This design was run with modified .lib files in place of the original ASAP7 PDK's. Gate delays, capacitances and power were changed (see the excerpt below), so these are not the results of the original ASAP7. The PDK's .lef, .gds and wire RC files are unchanged.

[src/rtl/minifloat_frame_acc.sv]
// Expands 7-bit minifloat codes to integers and sums them per frame; result on a valid/ready output.
// Build option: define MINIFLOAT_FRAME_ACC_SAT_EN to clamp the accumulator on overflow instead of wrapping.
module minifloat_frame_acc #(
  parameter int FRAME_LEN = 16,
  parameter int ACC_W     = 15,
  parameter int CNT_W     = $clog2(FRAME_LEN + 1)
) (
  input  logic             clk,
  input  logic             rst,
  input  logic             in_valid,
  output logic             in_ready,
  input  logic [6:0]       in_code,
  input  logic             flush,
  output logic             out_valid,
  input  logic             out_ready,
  output logic [ACC_W-1:0] out_sum,
  output logic [CNT_W-1:0] out_count,
  output logic             out_ovf
);

  // state   | meaning
  // ST_ACC  | accepting samples into the running frame
  // ST_DONE | frame result presented, waiting for out_ready
  typedef enum logic {ST_ACC, ST_DONE} state_t;

  localparam int SUM_W = ACC_W + 1;

  state_t           state_q, state_d;
  logic [ACC_W-1:0] acc_q, acc_d;
  logic [CNT_W-1:0] cnt_q, cnt_d;
  logic             ovf_q, ovf_d;
  logic [ACC_W-1:0] out_sum_q, out_sum_d;
  logic [CNT_W-1:0] out_count_q, out_count_d;
  logic             out_ovf_q, out_ovf_d;

  logic [2:0]       code_exp;
  logic [3:0]       code_man;
  logic [10:0]      value;
  logic [SUM_W-1:0] sum_ext;
  logic             carry;
  logic [ACC_W-1:0] acc_add;
  logic [CNT_W-1:0] cnt_inc;
  logic             accept;
  logic             close;

  always_comb begin
    code_exp = in_code[6:4];
    code_man = in_code[3:0];
    if (code_exp == 3'd0) begin
      value = {7'd0, code_man};
    end else begin
      value = {6'd0, 1'b1, code_man} << (code_exp - 3'd1);
    end
  end

  always_comb begin
    sum_ext = {1'b0, acc_q} + SUM_W'(value);
    carry   = sum_ext[ACC_W];
`ifdef MINIFLOAT_FRAME_ACC_SAT_EN
    // Once clamped, any further nonzero sample carries again, so the clamp is held.
    acc_add = carry ? {ACC_W{1'b1}} : sum_ext[ACC_W-1:0];
`else
    acc_add = sum_ext[ACC_W-1:0];
`endif
    cnt_inc = cnt_q + CNT_W'(1);
  end

  assign in_ready  = (state_q == ST_ACC);
  assign out_valid = (state_q == ST_DONE);
  assign out_sum   = out_sum_q;
  assign out_count = out_count_q;
  assign out_ovf   = out_ovf_q;

  always_comb begin
    state_d     = state_q;
    acc_d       = acc_q;
    cnt_d       = cnt_q;
    ovf_d       = ovf_q;
    out_sum_d   = out_sum_q;
    out_count_d = out_count_q;
    out_ovf_d   = out_ovf_q;
    accept      = 1'b0;
    close       = 1'b0;

    unique case (state_q)
      ST_ACC: begin
        accept = in_valid;
        close  = (accept && (cnt_inc == CNT_W'(FRAME_LEN))) ||
                 (flush && ((cnt_q != '0) || accept));
        if (accept) begin
          acc_d = acc_add;
          cnt_d = cnt_inc;
          ovf_d = ovf_q | carry;
        end
        if (close) begin
          out_sum_d   = acc_d;
          out_count_d = cnt_d;
          out_ovf_d   = ovf_d;
          state_d     = ST_DONE;
        end
      end
      ST_DONE: begin
        if (out_ready) begin
          acc_d   = '0;
          cnt_d   = '0;
          ovf_d   = 1'b0;
          state_d = ST_ACC;
        end
      end
      default: state_d = ST_ACC;
    endcase
  end

  always_ff @(posedge clk) begin
    if (rst) begin
      state_q     <= ST_ACC;
      acc_q       <= '0;
      cnt_q       <= '0;
      ovf_q       <= 1'b0;
      out_sum_q   <= '0;
      out_count_q <= '0;
      out_ovf_q   <= 1'b0;
    end else begin
      state_q     <= state_d;
      acc_q       <= acc_d;
      cnt_q       <= cnt_d;
      ovf_q       <= ovf_d;
      out_sum_q   <= out_sum_d;
      out_count_q <= out_count_d;
      out_ovf_q   <= out_ovf_d;
    end
  end

endmodule

[config.mk]
export PLATFORM = asap7
export DESIGN_NAME = minifloat_frame_acc
export DESIGN_NICKNAME = d
export VERILOG_FILES = /design/src/rtl/minifloat_frame_acc.sv
export SDC_FILE = /design/constraint.sdc
export NUM_CORES = 1
export LEC_CHECK = 0
export ABC_CLOCK_PERIOD_IN_PS = 360
export CORE_UTILIZATION = 60
export CORNER = TC
export DETAILED_ROUTE_END_ITERATION = 7
export DONT_BUFFER_PORTS = 1
export PLACE_DENSITY_LB_ADDON = 0.15
export SYNTH_ARGS = -nofsm -noshare
export SYNTH_HDL_FRONTEND = slang
export SYNTH_SLANG_ARGS = --single-unit
export TC_NLDM_LIB_FILES = /design/modified/asap7sc7p5t_AO_RVT_TT_nldm_211120.lib /design/modified/asap7sc7p5t_INVBUF_RVT_TT_nldm_220122.lib /design/modified/asap7sc7p5t_OA_RVT_TT_nldm_211120.lib /design/modified/asap7sc7p5t_SIMPLE_RVT_TT_nldm_211120.lib /design/modified/asap7sc7p5t_SEQ_RVT_TT_nldm_220123.lib
export TNS_END_PERCENT = 50
[constraint.sdc]
# times in ps, capacitances in fF
create_clock -name clk -period 360 [get_ports clk]
set_input_delay 54 -clock clk [delete_from_list [all_inputs] [get_ports clk]]
set_output_delay 54 -clock clk [all_outputs]
set_load 1 [all_outputs]
[asap7_excerpts/config.mk]
# Some lines of asap7/config.mk
# The design's config.mk overrides what is set with ?=.
export DONT_USE_CELLS          = *x1p*_ASAP7* *xp*_ASAP7*
export DONT_USE_CELLS          += SDF* ICG*
export PLACE_DENSITY ?= 0.60
export MIN_ROUTING_LAYER       ?= M2
export MIN_CLK_ROUTING_LAYER   ?= M4
export MAX_ROUTING_LAYER       ?= M7
[asap7_excerpts/tech.lef]
# Some lines of asap7/lef/asap7_tech_1x_201209.lef
LAYER M1
  TYPE ROUTING ;
  DIRECTION VERTICAL ;
  PITCH 0.036 ;
  WIDTH 0.018 ;
END M1
LAYER M2
  TYPE ROUTING ;
  DIRECTION HORIZONTAL ;
  WIDTH 0.018 ;
  PITCH 0.045 0.036 ;
END M2
LAYER M3
  TYPE ROUTING ;
  DIRECTION VERTICAL ;
  PITCH 0.036 ;
  WIDTH 0.018 ;
END M3
LAYER M4
  TYPE ROUTING ;
  DIRECTION HORIZONTAL ;
  PITCH 0.048 ;
  WIDTH 0.024 ;
END M4
LAYER M5
  TYPE ROUTING ;
  DIRECTION VERTICAL ;
  PITCH 0.048 ;
  WIDTH 0.024 ;
END M5
LAYER M6
  TYPE ROUTING ;
  DIRECTION HORIZONTAL ;
  PITCH 0.064 ;
  WIDTH 0.032 ;
END M6
LAYER M7
  TYPE ROUTING ;
  DIRECTION VERTICAL ;
  PITCH 0.064 ;
  WIDTH 0.032 ;
  TYPE ROUTING ;
  DIRECTION VERTICAL ;
END M7
# Some lines of asap7/lef/asap7sc7p5t_28_R_1x_220121a.lef
SITE asap7sc7p5t
  CLASS CORE ;
  SIZE 0.054 BY 0.270 ;
END asap7sc7p5t
[asap7_excerpts/setRC.tcl]
# Some lines of asap7/setRC.tcl
# kohm/um and fF/um, for estimates until the routed wires are extracted.
set_layer_rc -layer M2 -resistance 4.62311E-02 -capacitance 1.84542E-01
set_layer_rc -layer M3 -resistance 3.63251E-02 -capacitance 1.53955E-01
set_layer_rc -layer M4 -resistance 2.03083E-02 -capacitance 1.89434E-01
set_layer_rc -layer M5 -resistance 1.93005E-02 -capacitance 1.71593E-01
set_layer_rc -layer M6 -resistance 1.18619E-02 -capacitance 1.76146E-01
set_layer_rc -layer M7 -resistance 1.25311E-02 -capacitance 1.47030E-01
set_wire_rc -signal -resistance 3.23151E-02 -capacitance 1.73323E-01
set_wire_rc -clock -resistance 5.13971E-02 -capacitance 1.44549E-01
[asap7_excerpts/modified/cells.lib]
/* modified .lib (not the original values) */
/* Excerpt of the modified library that the flow read. It holds, for a selection of cell families,
   the type with the most total area after synthesis (run 1). Some cells of the worst setup path
   after synthesis (run 1) are included. Delay tables are given for some arcs of that path, cut to
   the rows and columns near its slews and loads. Of an arc's conditions, only those that set its
   delay on the path are kept. Further tables are examples, with their first few index points only.
   All files have the units and conditions of the first. Other cells, attributes and tables are
   omitted. */
/* /design/modified/asap7sc7p5t_AO_RVT_TT_nldm_211120.lib (modified) */
library (asap7sc7p5t_AO_RVT_TT_nldm_211120) {
  delay_model : table_lookup;
  capacitive_load_unit (1,ff);
  leakage_power_unit : "1pW";
  time_unit : "1ps";
  voltage_unit : "1V";
  nom_voltage : 0.7;
  lu_table_template (delay_template_7x7_x1) {
    variable_1 : input_net_transition;
    variable_2 : total_output_net_capacitance;
  }
  cell (AO21x1_ASAP7_75t_R) {
    area : 0.08748;
    leakage_power () {
      value : 232.959;
    }
    pin (Y) {
      direction : output;
      function : "(A1 * A2) + (B)";
      max_capacitance : 46.08;
      timing () {
        related_pin : "A2";
        timing_sense : positive_unate;
        timing_type : combinational;
        cell_fall (delay_template_7x7_x1) {
          index_1 ("10, 20");
          index_2 ("0.72, 1.44");
          values ( \
            "11.1765, 12.8376", \
            "12.8362, 14.4927" \
          );
        }
      }
    }
    pin (A1) {
      direction : input;
      capacitance : 0.717272;
      rise_capacitance : 0.717272;
      fall_capacitance : 0.706248;
    }
    pin (A2) {
      direction : input;
      capacitance : 0.735326;
      rise_capacitance : 0.735326;
      fall_capacitance : 0.734797;
    }
    pin (B) {
      direction : input;
      capacitance : 0.736251;
      rise_capacitance : 0.728218;
      fall_capacitance : 0.736251;
    }
  }
}
/* /design/modified/asap7sc7p5t_INVBUF_RVT_TT_nldm_220122.lib (modified) */
library (asap7sc7p5t_INVBUF_RVT_TT_nldm_211120) {
  lu_table_template (delay_template_7x7_x1) {
    variable_1 : input_net_transition;
    variable_2 : total_output_net_capacitance;
  }
  power_lut_template (power_template_7x7_x1) {
    variable_1 : input_transition_time;
    variable_2 : total_output_net_capacitance;
  }
  cell (BUFx2_ASAP7_75t_R) {
    area : 0.0729;
    leakage_power () {
      value : 242.838;
    }
    pin (Y) {
      direction : output;
      function : "A";
      max_capacitance : 92.16;
      timing () {
        related_pin : "A";
        timing_sense : positive_unate;
        timing_type : combinational;
        cell_fall (delay_template_7x7_x1) {
          index_1 ("5, 10");
          index_2 ("2.88, 5.76, 11.52");
          values ( \
            "16.1383, 20.0854, 27.344", \
            "17.4185, 21.3661, 28.6251" \
          );
        }
      }
      internal_power () {
        related_pin : "A";
        rise_power (power_template_7x7_x1) {
          index_1 ("5, 10");
          index_2 ("1.44, 2.88");
          values ( \
            "0.239834, 0.251304", \
            "0.234804, 0.245321" \
          );
        }
      }
    }
    pin (A) {
      direction : input;
      capacitance : 0.560993;
      rise_capacitance : 0.560993;
      fall_capacitance : 0.560941;
    }
  }
  cell (INVx1_ASAP7_75t_R) {
    area : 0.04374;
    leakage_power () {
      value : 60.879;
    }
    pin (Y) {
      direction : output;
      function : "!A";
      max_capacitance : 46.08;
      timing () {
        related_pin : "A";
        timing_sense : negative_unate;
        timing_type : combinational;
        cell_rise (delay_template_7x7_x1) {
          index_1 ("5, 10, 20");
          index_2 ("0.72, 1.44");
          values ( \
            "4.835, 6.88887", \
            "6.08955, 8.13113", \
            "8.11524, 10.688" \
          );
        }
      }
    }
    pin (A) {
      direction : input;
      capacitance : 0.607529;
      rise_capacitance : 0.607529;
      fall_capacitance : 0.607254;
    }
  }
}
/* /design/modified/asap7sc7p5t_OA_RVT_TT_nldm_211120.lib (modified) */
library (asap7sc7p5t_OA_RVT_TT_nldm_211120) {
  lu_table_template (delay_template_7x7_x1) {
    variable_1 : input_net_transition;
    variable_2 : total_output_net_capacitance;
  }
  cell (OA211x2_ASAP7_75t_R) {
    area : 0.11664;
    leakage_power () {
      value : 351.75;
    }
    pin (Y) {
      direction : output;
      function : "(A1 * B * C) + (A2 * B * C)";
      max_capacitance : 92.16;
      timing () {
        related_pin : "A1";
        timing_sense : positive_unate;
        timing_type : combinational;
        cell_rise (delay_template_7x7_x1) {
          index_1 ("5, 10");
          index_2 ("1.44, 2.88");
          values ( \
            "24.7467, 28.6851", \
            "26.0722, 30.0154" \
          );
        }
      }
    }
    pin (A1) {
      direction : input;
      capacitance : 0.42464;
      rise_capacitance : 0.420317;
      fall_capacitance : 0.42464;
    }
    pin (A2) {
      direction : input;
      capacitance : 0.44971;
      rise_capacitance : 0.449486;
      fall_capacitance : 0.44971;
    }
    pin (B) {
      direction : input;
      capacitance : 0.342616;
      rise_capacitance : 0.342616;
      fall_capacitance : 0.337168;
    }
    pin (C) {
      direction : input;
      capacitance : 0.351875;
      rise_capacitance : 0.351875;
      fall_capacitance : 0.344395;
    }
  }
}
/* /design/modified/asap7sc7p5t_SIMPLE_RVT_TT_nldm_211120.lib (modified) */
library (asap7sc7p5t_SIMPLE_RVT_TT_nldm_211120) {
  lu_table_template (delay_template_7x7_x1) {
    variable_1 : input_net_transition;
    variable_2 : total_output_net_capacitance;
  }
  power_lut_template (power_template_7x7_x1) {
    variable_1 : input_transition_time;
    variable_2 : total_output_net_capacitance;
  }
  cell (AND3x1_ASAP7_75t_R) {
    area : 0.08748;
    leakage_power () {
      value : 134.011;
    }
    pin (Y) {
      direction : output;
      function : "(A * B * C)";
      max_capacitance : 46.08;
      timing () {
        related_pin : "A";
        timing_sense : positive_unate;
        timing_type : combinational;
        cell_rise (delay_template_7x7_x1) {
          index_1 ("5, 10");
          index_2 ("0.72, 1.44");
          values ( \
            "16.2084, 19.0073", \
            "17.1673, 20.0012" \
          );
        }
      }
    }
    pin (A) {
      direction : input;
      capacitance : 0.560267;
      rise_capacitance : 0.559647;
      fall_capacitance : 0.560267;
    }
    pin (B) {
      direction : input;
      capacitance : 0.525364;
      rise_capacitance : 0.525364;
      fall_capacitance : 0.514046;
    }
    pin (C) {
      direction : input;
      capacitance : 0.524675;
      rise_capacitance : 0.524675;
      fall_capacitance : 0.512313;
    }
  }
  cell (MAJx2_ASAP7_75t_R) {
    area : 0.13122;
    leakage_power () {
      value : 481.77;
    }
    pin (Y) {
      direction : output;
      function : "(A * B) + (A * C) + (B * C)";
      max_capacitance : 92.16;
      timing () {
        related_pin : "B";
        timing_sense : positive_unate;
        timing_type : combinational;
        when : "(A * !C)";
        cell_fall (delay_template_7x7_x1) {
          index_1 ("20, 40, 80");
          index_2 ("1.44, 2.88, 5.76");
          values ( \
            "22.6922, 25.1444, 29.1691", \
            "27.0618, 29.4903, 33.5103", \
            "33.8507, 36.4108, 40.5609" \
          );
        }
      }
    }
    pin (A) {
      direction : input;
      capacitance : 0.723118;
      rise_capacitance : 0.722677;
      fall_capacitance : 0.723118;
    }
    pin (B) {
      direction : input;
      capacitance : 1.36453;
      rise_capacitance : 1.35371;
      fall_capacitance : 1.36453;
    }
    pin (C) {
      direction : input;
      capacitance : 1.1604;
      rise_capacitance : 1.1604;
      fall_capacitance : 1.1594;
    }
  }
  cell (NAND2x1_ASAP7_75t_R) {
    area : 0.08748;
    leakage_power () {
      value : 129.554;
    }
    pin (Y) {
      direction : output;
      function : "(!A) + (!B)";
      max_capacitance : 46.08;
      timing () {
        related_pin : "A";
        timing_sense : negative_unate;
        timing_type : combinational;
        cell_rise (delay_template_7x7_x1) {
          index_1 ("10, 20");
          index_2 ("1.44, 2.88, 5.76");
          values ( \
            "15.154, 20.9162, 32.3863", \
            "18.7545, 24.5881, 36.0576" \
          );
        }
      }
    }
    pin (A) {
      direction : input;
      capacitance : 0.940674;
      rise_capacitance : 0.940674;
      fall_capacitance : 0.906272;
    }
    pin (B) {
      direction : input;
      capacitance : 0.940814;
      rise_capacitance : 0.939401;
      fall_capacitance : 0.940814;
    }
  }
  cell (NOR2x1_ASAP7_75t_R) {
    area : 0.08748;
    leakage_power () {
      value : 113.247;
    }
    pin (Y) {
      direction : output;
      function : "(!A * !B)";
      max_capacitance : 46.08;
      timing () {
        related_pin : "B";
        timing_sense : negative_unate;
        timing_type : combinational;
        cell_rise (delay_template_7x7_x1) {
          index_1 ("10, 20, 40");
          index_2 ("0.72, 1.44");
          values ( \
            "8.74211, 11.4565", \
            "11.0501, 14.2427", \
            "14.108, 18.3725" \
          );
        }
      }
    }
    pin (A) {
      direction : input;
      capacitance : 1.00136;
      rise_capacitance : 0.963743;
      fall_capacitance : 1.00136;
    }
    pin (B) {
      direction : input;
      capacitance : 1.01718;
      rise_capacitance : 1.01718;
      fall_capacitance : 1.01471;
    }
  }
  cell (OR3x1_ASAP7_75t_R) {
    area : 0.08748;
    leakage_power () {
      value : 137.313;
    }
    pin (Y) {
      direction : output;
      function : "(A) + (B) + (C)";
      max_capacitance : 46.08;
      internal_power () {
        related_pin : "C";
        rise_power (power_template_7x7_x1) {
          index_1 ("5, 10");
          index_2 ("0.72, 1.44, 2.88");
          values ( \
            "0.0975644, 0.101646, 0.105168", \
            "0.0939672, 0.0979733, 0.102134" \
          );
        }
      }
    }
    pin (A) {
      direction : input;
      capacitance : 0.561934;
      rise_capacitance : 0.561934;
      fall_capacitance : 0.559941;
    }
    pin (B) {
      direction : input;
      capacitance : 0.525409;
      rise_capacitance : 0.514656;
      fall_capacitance : 0.525409;
    }
    pin (C) {
      direction : input;
      capacitance : 0.525681;
      rise_capacitance : 0.513924;
      fall_capacitance : 0.525681;
    }
  }
  cell (OR4x1_ASAP7_75t_R) {
    area : 0.10206;
    pin (Y) {
      direction : output;
      function : "(A) + (B) + (C) + (D)";
      max_capacitance : 46.08;
      timing () {
        related_pin : "C";
        timing_sense : positive_unate;
        timing_type : combinational;
        cell_fall (delay_template_7x7_x1) {
          index_1 ("5, 10, 20");
          index_2 ("1.44, 2.88");
          values ( \
            "28.4263, 33.1237", \
            "29.1759, 33.8667", \
            "30.622, 35.3001" \
          );
        }
      }
    }
    pin (A) {
      direction : input;
      capacitance : 0.566366;
      rise_capacitance : 0.566366;
      fall_capacitance : 0.562873;
    }
    pin (B) {
      direction : input;
      capacitance : 0.524262;
      rise_capacitance : 0.51402;
      fall_capacitance : 0.524262;
    }
    pin (C) {
      direction : input;
      capacitance : 0.520388;
      rise_capacitance : 0.510178;
      fall_capacitance : 0.520388;
    }
    pin (D) {
      direction : input;
      capacitance : 0.53887;
      rise_capacitance : 0.527052;
      fall_capacitance : 0.53887;
    }
  }
  cell (XNOR2x2_ASAP7_75t_R) {
    area : 0.16038;
    leakage_power () {
      value : 397.382;
    }
    pin (Y) {
      direction : output;
      function : "(A * B) + (!A * !B)";
      max_capacitance : 92.16;
      timing () {
        related_pin : "A";
        timing_sense : positive_unate;
        timing_type : combinational;
        when : "B";
        cell_rise (delay_template_7x7_x1) {
          index_1 ("5, 10, 20");
          index_2 ("1.44, 2.88");
          values ( \
            "14.5237, 16.9748", \
            "15.2894, 17.7402", \
            "16.7805, 19.2231" \
          );
        }
      }
    }
    pin (A) {
      direction : input;
      capacitance : 0.87539;
      rise_capacitance : 0.871554;
      fall_capacitance : 0.87539;
    }
    pin (B) {
      direction : input;
      capacitance : 0.846313;
      rise_capacitance : 0.846313;
      fall_capacitance : 0.752193;
    }
  }
}
/* /design/modified/asap7sc7p5t_SEQ_RVT_TT_nldm_220123.lib (modified) */
library (asap7sc7p5t_SEQ_RVT_TT_nldm_220123) {
  lu_table_template (delay_template_7x7) {
    variable_1 : input_net_transition;
    variable_2 : total_output_net_capacitance;
  }
  power_lut_template (passive_power_template_7x1) {
    variable_1 : input_transition_time;
  }
  cell (DFFHQNx1_ASAP7_75t_R) {
    area : 0.2916;
    leakage_power () {
      value : 434.203;
    }
    pin (QN) {
      direction : output;
      function : "IQN";
      max_capacitance : 46.08;
      timing () {
        related_pin : "CLK";
        timing_sense : non_unate;
        timing_type : rising_edge;
        cell_rise (delay_template_7x7) {
          index_1 ("5, 10, 20");
          index_2 ("0.72, 1.44, 2.88");
          values ( \
            "36.5708, 40.3716, 46.562", \
            "37.9168, 41.722, 47.9137", \
            "40.4583, 44.2645, 50.4555" \
          );
        }
      }
    }
    pin (CLK) {
      direction : input;
      capacitance : 0.602915;
      rise_capacitance : 0.602573;
      fall_capacitance : 0.602915;
      internal_power () {
        when : "(!D * !QN)";
        fall_power (passive_power_template_7x1) {
          index_1 ("5, 10");
          values ( \
            "0.688604, 0.684486" \
          );
        }
      }
    }
    pin (D) {
      direction : input;
      capacitance : 0.709704;
      rise_capacitance : 0.709704;
      fall_capacitance : 0.705747;
    }
    ff (IQN,IQNN) {
      clocked_on : "CLK";
      next_state : "!D";
    }
  }
}
Results with the modified .lib:
; After elaboration in Yosys (flattened, before gate mapping)
; Index checks and enable logic that the tools add are counted.
[word_totals]
wordCells = 35
inputBits = 12
ff_bits = 43
output_inout_bits = 23
[op_classes]
n_addsub = 3
muxes = 13
bitwise_logic = 2
reduce_logical = 7
shifts = 1
eq_ne = 2
[op_table]
columns = op, count
row1 = $mux 15, 2
row2 = $pmux 15 s2, 1
row3 = $add 15x11->16, 1
row4 = $mux 11, 1
row5 = $shl 5x3->11, 1
row6 = $mux 5, 2
row7 = $pmux 5 s2, 1
row8 = $add 5x1->5 const B, 1
row9 = $eq 5x5->1 const B, 1
row10 = $reduce_bool 5->1, 1
row11 = $mux 1, 4
row12 = $pmux 1 s2, 2
row13 = $logic_not 3->1, 1
row14 = $sub 3x1->3 const B, 1
row15 = $logic_and 1x1->1, 2
row16 = $logic_or 1x1->1, 2
row17 = $ne 2x2->1 const B, 1
row18 = $reduce_and 2->1, 1
row19 = $not 1->1, 1
row20 = $or 1x1->1, 1

; Longest topological paths before layout
; Gate-level depths: netlist (run 1).
[logic_depth]
ltp_word = 7
mapped_depth = 13
mapped_depth_nobuf = 11

; Least setup slack after synthesis (run 1)
; OpenSTA, ideal clock, no wires.
[synth_path]
path_type = in2reg
start = in in_code[6]
end = reg out_sum_q[10] (netlist: out_sum[10])
path_stages = 12
slack_ps = 35.3
setup_time_ps = 9.8
t_arrival_ps = 314.9
path_buffers = 2
required_ps = 350.2
path_cell_list = BUFx2 OR4x1 NAND2x1 FAx1 MAJx2 OA21x2 MAJx2 AO21x1 OA211x2 NOR2x1 OA211x2 BUFx2
[synth_between]
elab_chain_len = 5
elab_cells_between_ends = 6
classes_between = add/sub (2) / shift (1) / mux (2) / reduce/logical (1)
[synth_rtl]
columns = element, line_no
row1 = "start, declared", 12  ; input logic [6:0] in_code,
row2 = $sub 3x1->3, 52  ; value = {6'd0, 1'b1, code_man} << (code_exp - 3'd1);
row3 = $shl 5x3->11, 52
row4 = $mux 11 (*), 49  ; if (code_exp == 3'd0) begin
row5 = $add 15x11->16 (*), 57  ; sum_ext = {1'b0, acc_q} + SUM_W'(value);
row6 = $mux 15 (*), 90  ; if (accept) begin
row7 = "end signal, assigned", 128  ; out_sum_q <= out_sum_d;
row8 = "end, declared", 32  ; logic [ACC_W-1:0] out_sum_q, out_sum_d;
; Mark *: on every way between the ends. The rest lies on a longest branch, timed or not.
; A chain may end at the register's enable or synchronous reset.

; Worst setup path in the final report (run 1)
[layout_path]
start = reg acc_q[0]
end = reg acc_q[10]
[layout_between]
elab_chain_len = 3
[layout_rtl]
columns = element, line_no
row1 = "start, declared", 29  ; logic [ACC_W-1:0] acc_q, acc_d;
row2 = "start signal, assigned", 117  ; acc_q <= '0;
row3 = "start signal, assigned", 125  ; acc_q <= acc_d;
row4 = $add 15x11->16, 57
row5 = $mux 15, 90
row6 = $pmux 15 s2, 85  ; unique case (state_q)
; No other way between the ends.

; Use of the excerpt's cells after synthesis (run 1)
[synth_cells_by_type]
columns = cell, count, area_um2
row1 = DFFHQNx1, 43, 12.539
row2 = BUFx2, 40, 2.916
row3 = OR3x1, 32, 2.799
row4 = NAND2x1, 31, 2.712
row5 = OA211x2, 22, 2.566
row6 = AO21x1, 28, 2.449
row7 = INVx1, 49, 2.143
row8 = XNOR2x2, 12, 1.925
row9 = AND3x1, 20, 1.750
row10 = NOR2x1, 17, 1.487
row11 = MAJx2, 7, 0.919
row12 = OR4x1, 6, 0.612
row13 = types not in the excerpt (26), 113, 13.559
row14 = all cells, 420, 48.376

; Slew, load and delay along the worst setup path after synthesis (run 1)
; OpenSTA, ideal clock, no wires.
[synth_path_start]
path_type = in2reg
port_arrival_ps = 54.0
[synth_path_arcs]
columns = cell, pins, edge_in_out, input_slew_ps, load_cap_fF, arc_delay_ps, out_arrival_ps
row1 = BUFx2, A->Y, fall->fall, 0.0, 6.43, 19.6, 73.6
row2 = OR4x1, C->Y, fall->fall, 19.4, 1.55, 30.9, 104.5
row3 = NAND2x1, A->Y, fall->rise, 14.2, 2.41, 20.6, 125.1
row4 = FAx1, B->CON, rise->fall, 28.5, 2.19, 22.0, 147.1
row5 = MAJx2, B->Y, fall->fall, 28.9, 1.03, 24.0, 171.1
row6 = OA21x2, A2->Y, fall->fall, 7.8, 3.99, 28.7, 199.8
row7 = MAJx2, C->Y, fall->fall, 18.8, 4.06, 25.7, 225.4
row8 = AO21x1, A2->Y, fall->fall, 14.5, 1.29, 13.2, 238.7
row9 = OA211x2, A1->Y, fall->fall, 7.5, 1.55, 31.0, 269.7
row10 = NOR2x1, B->Y, fall->rise, 15.2, 0.42, 8.7, 278.4
row11 = OA211x2, A1->Y, rise->rise, 9.7, 0.56, 23.6, 301.9
row12 = BUFx2, A->Y, rise->rise, 10.0, 0.71, 13.0, 314.9
[synth_path_end]
t_arrival_ps = 314.9
required_ps = 350.2
slack_ps = 35.3

Results with the modified .lib:
==> results of run 1 <==
==> cell families (layout without fill, tap and decap cells) <==
kind of cell	count (synthesis)	in the layout	share of synthesized area, %
buffers and inverters	93	63	11.24
XOR/XNOR	19	19	6.329
adder cells (fa/ha/maj)	8	8	2.321
AO/OA/AOI/OAI	113	113	26.67
AND/OR/NAND/NOR	144	144	27.52
flip-flops	43	43	25.92
==> what timing repair did <==
item,in CTS,in global routing
hold endpoints to repair,12,0
setup endpoints to repair,0,0
hold buffers,1,0
==> final timing paths <==
check                      startpoint                       end  slack (ps)  cells after the start
max             acc_q[0]$_SDFFE_PP0P_    acc_q[10]$_SDFFE_PP0P_          67                     10
max reg2reg     acc_q[0]$_SDFFE_PP0P_    acc_q[10]$_SDFFE_PP0P_          67                     10
min                         out_ready     acc_q[4]$_SDFFE_PP0P_           8                      2
min reg2reg  out_sum[13]$_SDFFE_PP0P_  out_sum[13]$_SDFFE_PP0P_          46                      2
==> power groups by stage <==
| stage | Sequential [W] | Combinational (W) | Clock [W] |
|---|---|---|---|
| floorplan | 0.000202 | 0.000142 | 0 |
| global placement | 0.000206 | 0.000131 | 0 |
| detailed placement | 0.000206 | 0.000131 | 0 |
| CTS | 0.000198 | 0.000133 | 0.000116 |
| global route | 0.000199 | 0.000139 | 0.000120 |
| finish | 0.000198 | 0.000133 | 0.000115 |
==> sequential cells by signal (all words and copies together) (netlist names) <==
name,cells
cnt_q,5
acc_q,15
out_count,5
out_sum,15
out_ovf,1
out_valid,1
ovf_q,1
==> placed cells by master, fill, tap and decap left out, types with 7 or more instances in the layout <==
master / Yosys / routed
NAND2x1: 31 / 31
AND3x1: 20 / 20
XNOR2x2: 12 / 12
OAI21x1: 8 / 8
OA21x2: 17 / 17
OA211x2: 22 / 22
AOI21x1: 15 / 15
AO21x1: 28 / 28
MAJx2: 7 / 7
OR3x1: 32 / 32
NOR2x1: 17 / 17
DFFHQNx1: 43 / 43
AND2x2: 14 / 14
INVx1: 49 / 49
==> stage by stage <==
step / std cells / utilization, % / area (um2) / power (W)
after global placement: 445 / 61.52 / 47.36 / 0.0003361
after CTS: 454 / 63.05 / 48.54 / 0.0004467
after detailed placement: 445 / 61.52 / 47.36 / 0.0003371
after floorplan: 420 / - / 48.38 / 0.0003441
after global routing: 454 / 63.05 / 48.54 / 0.0004572
final: 454 / 63.05 / 48.54 / 0.0004460
==> layer usage <==
layer	GRT usage, %	vias to the layer above	part of all wire (%)
M7	0	-	0
M6	0	0	0
M5	2.160	0	2.6
M4	2.775	26	9.8
M3	17.83	219	50
M2	20.30	1917	38
M1	-	1380	-
==> cell usage after synthesis, drive strengths merged, types with 7 or more instances <==
library cell / instances / area share [%]
AND2: 14 / 2.5
AND3: 20 / 3.6
AO21: 28 / 5.1
AO221: 7 / 2.1
AOI21: 15 / 3.6
BUF: 43 / 6.7
DFFHQN: 43 / 26
INV: 50 / 4.6
MAJ: 7 / 1.9
NAND2: 32 / 5.9
NOR2: 18 / 3.4
OA21: 17 / 3.6
OA211: 22 / 5.3
OAI21: 8 / 1.9
OR3: 32 / 5.8
XNOR2: 13 / 4.3
==> cell type report <==
class	instances	area, um2	share of cell area, %
tap	64	1.866	3.845
timing repair buffer	5	0.4228	0.8711
inverter	50	2.202	4.536
sequential	43	12.54	25.83
clock inverter	2	0.4228	0.8711
multi-input combinational	284	30.40	62.63
clock buffer	6	0.6853	1.412
==> results.toml, run 1 <==
[outcome]
status = "finished, final reports clean"

[power_and_ir_drop]
switching_share_pct = 31.19
clock_power_share_pct = 25.8
p_int_w = 0.0003068
p_sw_w = 0.0001391
p_leak_nw = 71.46
ir_drop_mv = 2.714
p_per_area_mw_per_mm2 = 9189
p_seq_share_pct = 44.3
pwr-share-comb_pct = 29.9

[placed_design]
dp_slack_ps = 44.16
place.gp.congestion = 0.5434
port-buffer-count = 0
dp_hpwl_um = 629.3

[final_layout]
syn_to_final_growth_pct = 0.3324
nets = 402
fillers = 415
drive_above_1_share_pct = 26.15
num_antenna_cells = 0

[hold_path]
hold_path.class = "in -> reg"

[global_route]
grt_max_degree = 51
grt_usage_pct = 8.876
grt_pass1_vias = 3069
grt_pass1_wl_mm = 1.435
grt-ovfl-total = 0

[worst_setup_path]
critical_path.max_fanout = 4
arrival_ps = 327
crit_type = "reg -> reg"
path_cells = "OR4x1 > INVx1 > FAx1 > MAJx2 > OA21x2 > MAJx2 > AO21x1 > OA211x2 > OR4x1 > AOI21x1"
cp.required_ps = 394
critPathTopFamily = "compound AO/OA/AOI/OAI gates"
critPathLaunchType = "flip-flop"
cpPeakStageDelay_ps = 56
end_kind = "flip-flop"
cp_num_buf_inv = 1
cpMaxStageDelayCell = "DFFHQNx1"

[routing]
wl_per_cell_um = 1.938
vias_per_cell = 7.802
wl_m3_um = 436
ant_nets = 0
drt-total-wl_um = 880
wl_m2_um = 332
firstDrtPassIters = 4
routed-wl-m4_um = 86
route.vias.total = 3542
drt-initial-drc-count = 91
route.detailed.drc = 0

[clocking]
cts_htree_levels = 2
cts_resized = 0
numClockSinks = 43
clk_pin_slew_ps = 44
clk_latency_ps = 47
cts_setup_buffers = 0
tritoncts = "done"
cts_inserted_buffers = 5
clk_path_buf_depth = 2
cts-root-buf = "BUFx2"

[synth]
avgSynthCellArea_um2 = 0.1152
yosysSeqAreaShare_pct = 25.92
ys_types = 38
syn-instance-count = 420
syn-num-nets = 433
syn_area_um2 = 48.38
yosysWarnings = 1
synthArstFlopShare_pct = 0
synth-main-ff-cell = "DFFHQNx1"
ys_ff_latch = 43

[sta]
max-slew-margin-rel_pct = 53.80
whs_ps = 8.070
period_needed_ps = 293.3
final.setup.worst_slack_ps = 66.67
fmax_mhz = 3409
finalSetupViolCount = 0
rsz0062_at_grt = "false"
period_share_pct = 81.48
fin_tns_setup_ps = 0
finClkSkew_ps = 7.369
tightestPinTransition_ps = 147.8
hold_viol_final = 0
drv_slew = 0

[floorplanning]
ios = 35
start_util_pct = 62.84
fp.dieW_um = 10.98
die_y_um = 10.98
fp-row-count = 32
dieArea_um2 = 120.5
core_area_um2 = 76.98

[job]
cap_violations = 0
No activity file was read; power rests on OpenSTA's default activity.
==> run 2: changes to the inputs <==
--- a/config.mk
+++ b/config.mk
@@ -5,8 +5,8 @@
 export SDC_FILE = /design/constraint.sdc
 export NUM_CORES = 1
 export LEC_CHECK = 0
-export ABC_CLOCK_PERIOD_IN_PS = 360
-export CORE_UTILIZATION = 60
+export ABC_CLOCK_PERIOD_IN_PS = 236
+export CORE_UTILIZATION = 58
 export CORNER = TC
 export DETAILED_ROUTE_END_ITERATION = 7
 export DONT_BUFFER_PORTS = 1
==> constraint.sdc (replaced) <==
# times in ps, capacitances in fF
create_clock -name clk -period 236 [get_ports clk]
set_input_delay 35.4 -clock clk [delete_from_list [all_inputs] [get_ports clk]]
set_output_delay 35.4 -clock clk [all_outputs]
set_load 1 [all_outputs]
Results with the modified .lib:
==> run 2 against run 1 <==
Effect of this change:
- the run now ends with hold timing, setup timing unresolved
- maximum frequency rose by 11%
- flip-flop and latch count stayed put
- highest routed layer unchanged
- worst setup slack got worse by 96 ps
- largest power group unchanged
- via count increased by 4.7%
- clock skew down 2.7 ps
==> results.toml, run 2 (synthesis results as in run 1) <==
[outcome]
status = "complete, but fails checks"
violations = "hold timing, setup timing"

[clocking]
cts_htree_levels = 2
numClockSinks = 43
ctsHoldBuffers = 20
clk_path_buf_depth = 2
clk_latency_ps = 44
cts-root-buf = "BUFx2"
cts_inserted_buffers = 5
clk_pin_slew_ps = 38
tritoncts = "done"

[sta]
drv_slew = 0
rsz0062_at_grt = "true"
final.setup.worst_slack_ps = -29.25
period_share_pct = 112.4
period_needed_ps = 265.3
fmax_mhz = 3770
hold_viol_final = 3
finClkSkew_ps = 4.719
tightestPinTransition_ps = 98.58
finalSetupViolCount = 23
whs_ps = -12.70
max-slew-margin-rel_pct = 69.19

[routing]
ant_nets = 0
vias_per_cell = 7.080
firstDrtPassIters = 3
wl_per_cell_um = 1.750
drt-initial-drc-count = 85
drt-total-wl_um = 917
route.detailed.drc = 0
route.vias.total = 3710

[placed_design]
port-buffer-count = 0
post_dp_cell_area_um2 = 51.57
dp_hpwl_um = 670.1
dp_slack_ps = -39.43
place.gp.congestion = 0.5724

[final_layout]
final_cell_mix = "50 x BUFx3, 49 x INVx1, 43 x DFFHQNx1"
fin_area_um2 = 54.86
fillers = 445
final_common_cell = "BUFx3"
nets = 470
num_antenna_cells = 0
drive_above_1_share_pct = 37.99
syn_to_final_growth_pct = 13.41

[worst_setup_path]
crit_type = "reg -> reg"
critPathLaunchType = "flip-flop"
end_kind = "flip-flop"
critical_path.max_fanout = 3
r2r-start = "acc_q[0]$_SDFFE_PP0P_"
cp.required_ps = 271
arrival_ps = 301
r2r-end = "acc_q[10]$_SDFFE_PP0P_"
r2r_slack_ps = -29
rr_worst_depth = 10

[global_route]
grt-ovfl-total = 0
grt_pass1_vias = 3392
grt_pass1_wl_mm = 1.525
grt_max_degree = 29
grt_usage_pct = 9.161

[power_and_ir_drop]
p_leak_nw = 90.31
ir_drop_mv = 3.960
p_per_area_mw_per_mm2 = 13680

[floorplanning]
core_area_um2 = 80.83
die_y_um = 11.13
fp.dieW_um = 11.13
fp-row-count = 33
start_util_pct = 59.85
dieArea_um2 = 123.9
ios = 35

[hold_path]
hold_path.class = "in -> reg"
min_from = "rst"
hold_depth = 1
min_to = "acc_q[10]$_SDFFE_PP0P_"

[job]
cap_violations = 0
## run 2: how the worst max path moves through the flow
stage / from / end / depth (start not counted)
after floorplan: in_code[5] / out_sum[11]$_SDFFE_PP0P_ / 12
after global placement: in_code[0] / acc_q[10]$_SDFFE_PP0P_ / 11
after detailed placement: in_code[0] / acc_q[10]$_SDFFE_PP0P_ / 11
after CTS: acc_q[0]$_SDFFE_PP0P_ / acc_q[10]$_SDFFE_PP0P_ / 10
after global routing: acc_q[0]$_SDFFE_PP0P_ / acc_q[10]$_SDFFE_PP0P_ / 10
final: acc_q[0]$_SDFFE_PP0P_ / acc_q[10]$_SDFFE_PP0P_ / 10
## run 2: where the power goes
group	leakage, nW	switching [W]	internal (W)
sequential	18.1	0.0000132	0.000287
clock	2.46	0.0000886	0.000110
combinational	69.7	0.000108	0.000143
## run 2: what timing repair did
| item | 4_1_cts | 5_1_grt |
|---|---|---|
| setup endpoints to repair | 22 | 22 |
| setup buffers | 2 | 2 |
| gates resized for setup | 5 | 2 |
| pin swaps | 14 | 9 |
| endpoints found under the hold margin | 16 | 5 |
## run 2: routing by layer
metal	global-route usage, %	vias to the layer above	wire length (um)
M6	0	0	0
M4	2.319	19	92
M1	-	1516	-
M7	0	-	0
M3	18.94	177	444
M5	2.001	0	20
M2	20.92	1998	360
## run 2: critical path: stages (launching register included)
cell and delay [ps]:
DFFHQNx1 51, OR4x1 30, INVx2 8, FAx1 17, MAJx2 23, OA21x2 23
MAJx2 21, AO21x1 14, OA211x2 31, OR4x1 30, AOI21x1 7
## run 2: layout make-up
cell class	instances	area [um2]	area share, %
tap	66	1.925	3.508
timing repair buffer	73	6.342	11.56
clock inverter	1	0.04374	0.07972
clock buffer	7	1.006	1.834
sequential	43	12.54	22.85
multi-input combinational	284	30.76	56.07
inverter	50	2.245	4.092
## run 2: metrics by stage
stage / hold WS [ps] / instances / TNS [ps] / util, % / power (W)
finish: -12.70 / 524 / -358.8 / 67.88 / 0.0007505
global route: -17.01 / 524 / -504.9 / 67.88 / 0.0007666
CTS: -18.54 / 522 / -337.9 / 67.57 / 0.0007488
detailed placement: 35.33 / 492 / -597.2 / 63.80 / 0.0005483
global placement: 34.96 / 492 / -546.3 / 63.80 / 0.0005461
floorplan: 42.68 / 420 / -623.9 / - / 0.0005286
==> run 3: changes to the inputs <==
--- a/config.mk
+++ b/config.mk
@@ -6,8 +6,9 @@
 export NUM_CORES = 1
 export LEC_CHECK = 0
 export ABC_CLOCK_PERIOD_IN_PS = 236
-export CORE_UTILIZATION = 58
+export CORE_UTILIZATION = 59
 export CORNER = TC
+export CTS_BUF_LIST = BUFx8_ASAP7_75t_R
 export DETAILED_ROUTE_END_ITERATION = 7
 export DONT_BUFFER_PORTS = 1
 export PLACE_DENSITY_LB_ADDON = 0.15
Results with the modified .lib:
==> run 3 against run 2 <==
Effect of this change:
- the flow still finishes with violations (hold timing, setup timing)
- final cell count fell by 1.1%
- sequential share of layout area up 0.16 points
- wire length decreased by 1.6%
- utilization is 0.065 points lower
- combinational power about the same
==> results.toml, run 3 (synthesis results as in run 1) <==
[worst_setup_path]
cp.required_ps = 264
r2r-end = "acc_q[10]$_SDFFE_PP0P_"
end_kind = "flip-flop"
crit_type = "reg -> reg"
critPathLaunchType = "flip-flop"
r2r_slack_ps = -21
path_cells = "OR4x1 > INVx2 > FAx1 > MAJx2 > OA21x2 > MAJx2 > AO21x1 > OA211x2 > OR4x1 > AOI21x1"
critical_path.max_fanout = 3
cpPeakStageDelay_ps = 42
cpMaxStageDelayCell = "DFFHQNx1"
r2r-start = "acc_q[0]$_SDFFE_PP0P_"
arrival_ps = 284
rr_worst_depth = 10

[hold_path]
min_to = "acc_q[5]$_SDFFE_PP0P_"
hold_path.class = "in -> reg"
hold_depth = 1
min_from = "rst"

[power_and_ir_drop]
p_leak_nw = 89.70
ir_drop_mv = 4.167
p_per_area_mw_per_mm2 = 13780

[sta]
tightestPinTransition_ps = 74.06
fmax_mhz = 3897
final.setup.worst_slack_ps = -20.63
finalSetupViolCount = 21
drv_slew = 0
whs_ps = -0.9234
hold_viol_final = 2
rsz0062_at_grt = "true"
max-slew-margin-rel_pct = 76.86
period_share_pct = 108.7
finClkSkew_ps = 2.283
period_needed_ps = 256.6

[routing]
wl_m3_um = 437
drt-initial-drc-count = 115
route.vias.total = 3679
vias_per_cell = 7.102
route.detailed.drc = 0
ant_nets = 0
wl_m2_um = 353
wl_per_cell_um = 1.741
routed-wl-m4_um = 92
firstDrtPassIters = 4
drt-total-wl_um = 902

[global_route]
grt_usage_pct = 9.178
grt_max_degree = 25
grt_pass1_vias = 3430
grt-ovfl-total = 0
grt_pass1_wl_mm = 1.516

[clocking]
cts_inserted_buffers = 5
clk_latency_ps = 37
tritoncts = "done"
numClockSinks = 43
ctsHoldBuffers = 8
cts-root-buf = "BUFx8"
cts_htree_levels = 2
clk_path_buf_depth = 2
clk_pin_slew_ps = 15

[floorplanning]
dieArea_um2 = 122.2
fp.dieW_um = 11.06
ios = 35
start_util_pct = 60.21
die_y_um = 11.06
core_area_um2 = 80.35
fp-row-count = 33

[final_layout]
drive_above_1_share_pct = 37.17
final_common_cell = "BUFx3"
syn_to_final_growth_pct = 12.63
nets = 464
num_antenna_cells = 0
fillers = 430
final_cell_mix = "54 x BUFx3, 49 x INVx1, 43 x DFFHQNx1"

[outcome]
violations = "hold timing, setup timing"
status = "complete, but fails checks"

[placed_design]
place.gp.congestion = 0.5614
port-buffer-count = 0
dp_hpwl_um = 676.8
dp_slack_ps = -38.00

[job]
cap_violations = 0
run 3: cell types whose count changed in the layout (fill, tap and decap cells not counted), moves of 2 or more:
cell | before | now
INVx4 | 1 | 3
BUFx8 | 0 | 5
BUFx16f | 2 | 0
BUFx2 | 24 | 8
BUFx3 | 50 | 54
run 3: metal layers:
metal  share of wire, %  vias to the layer above  track usage, %
M7                    0                        -               0
M6                    0                        0               0
M5                  2.2                        0           1.911
M4                   10                       18           2.135
M3                   48                      195           18.66
M2                   39                     1962           21.75
M1                    -                     1504               -
run 3: worst max-delay path: cells and delay by family (launching register included):
kind                     cells  cell delay [ps]
adder cells (fa/ha/maj)      3               60
flip-flops                   1               42
AND/OR/NAND/NOR              2               60
buffers and inverters        1                9
AO/OA/AOI/OAI                4               75
run 3: layout make-up:
type                       count  area (um2)  area share (%)
multi-input combinational    284       30.65           56.25
sequential                    43       12.54           23.01
timing repair buffer          67       6.036           11.08
inverter                      50       2.245           4.121
tap                           66       1.925           3.532
clock buffer                   5      0.8748           1.606
clock inverter                 3      0.2187          0.4014
run 3: power breakdown:
| group | internal, W | switching (W) |
|---|---|---|
| combinational | 0.000141 | 0.000109 |
| sequential | 0.000291 | 0.0000128 |
| clock | 0.000106 | 0.0000912 |
run 3: metrics by stage:
step	utilization, %	power [W]	std cells	instance area [um2]	TNS [ps]
2_1_floorplan	-	0.0005286	420	48.90	-623.9
6_report	67.81	0.0007509	518	54.49	-219.5
3_3_place_gp	64.80	0.0005501	497	52.07	-502.1
3_5_place_dp	64.80	0.0005519	497	52.07	-545.6
5_1_grt	67.81	0.0007684	518	54.49	-335.0
4_1_cts	67.59	0.0007496	518	54.31	-198.1
run 3: how the worst max path moves through the flow:
stage | from | end
2_1_floorplan | in_code[5] | out_sum[11]$_SDFFE_PP0P_
3_3_place_gp | in_code[0] | acc_q[10]$_SDFFE_PP0P_
3_5_place_dp | in_code[0] | acc_q[10]$_SDFFE_PP0P_
4_1_cts | acc_q[0]$_SDFFE_PP0P_ | acc_q[10]$_SDFFE_PP0P_
5_1_grt | acc_q[0]$_SDFFE_PP0P_ | acc_q[10]$_SDFFE_PP0P_
6_report | acc_q[0]$_SDFFE_PP0P_ | acc_q[10]$_SDFFE_PP0P_
run 3: timing repair:
action | 4_1_cts | 5_1_grt
pin swaps | 15 | 7
hold endpoints to repair | 12 | 4
gates resized for setup | 3 | 3
endpoints found under the setup margin | 22 | 23
setup buffers | 5 | 0
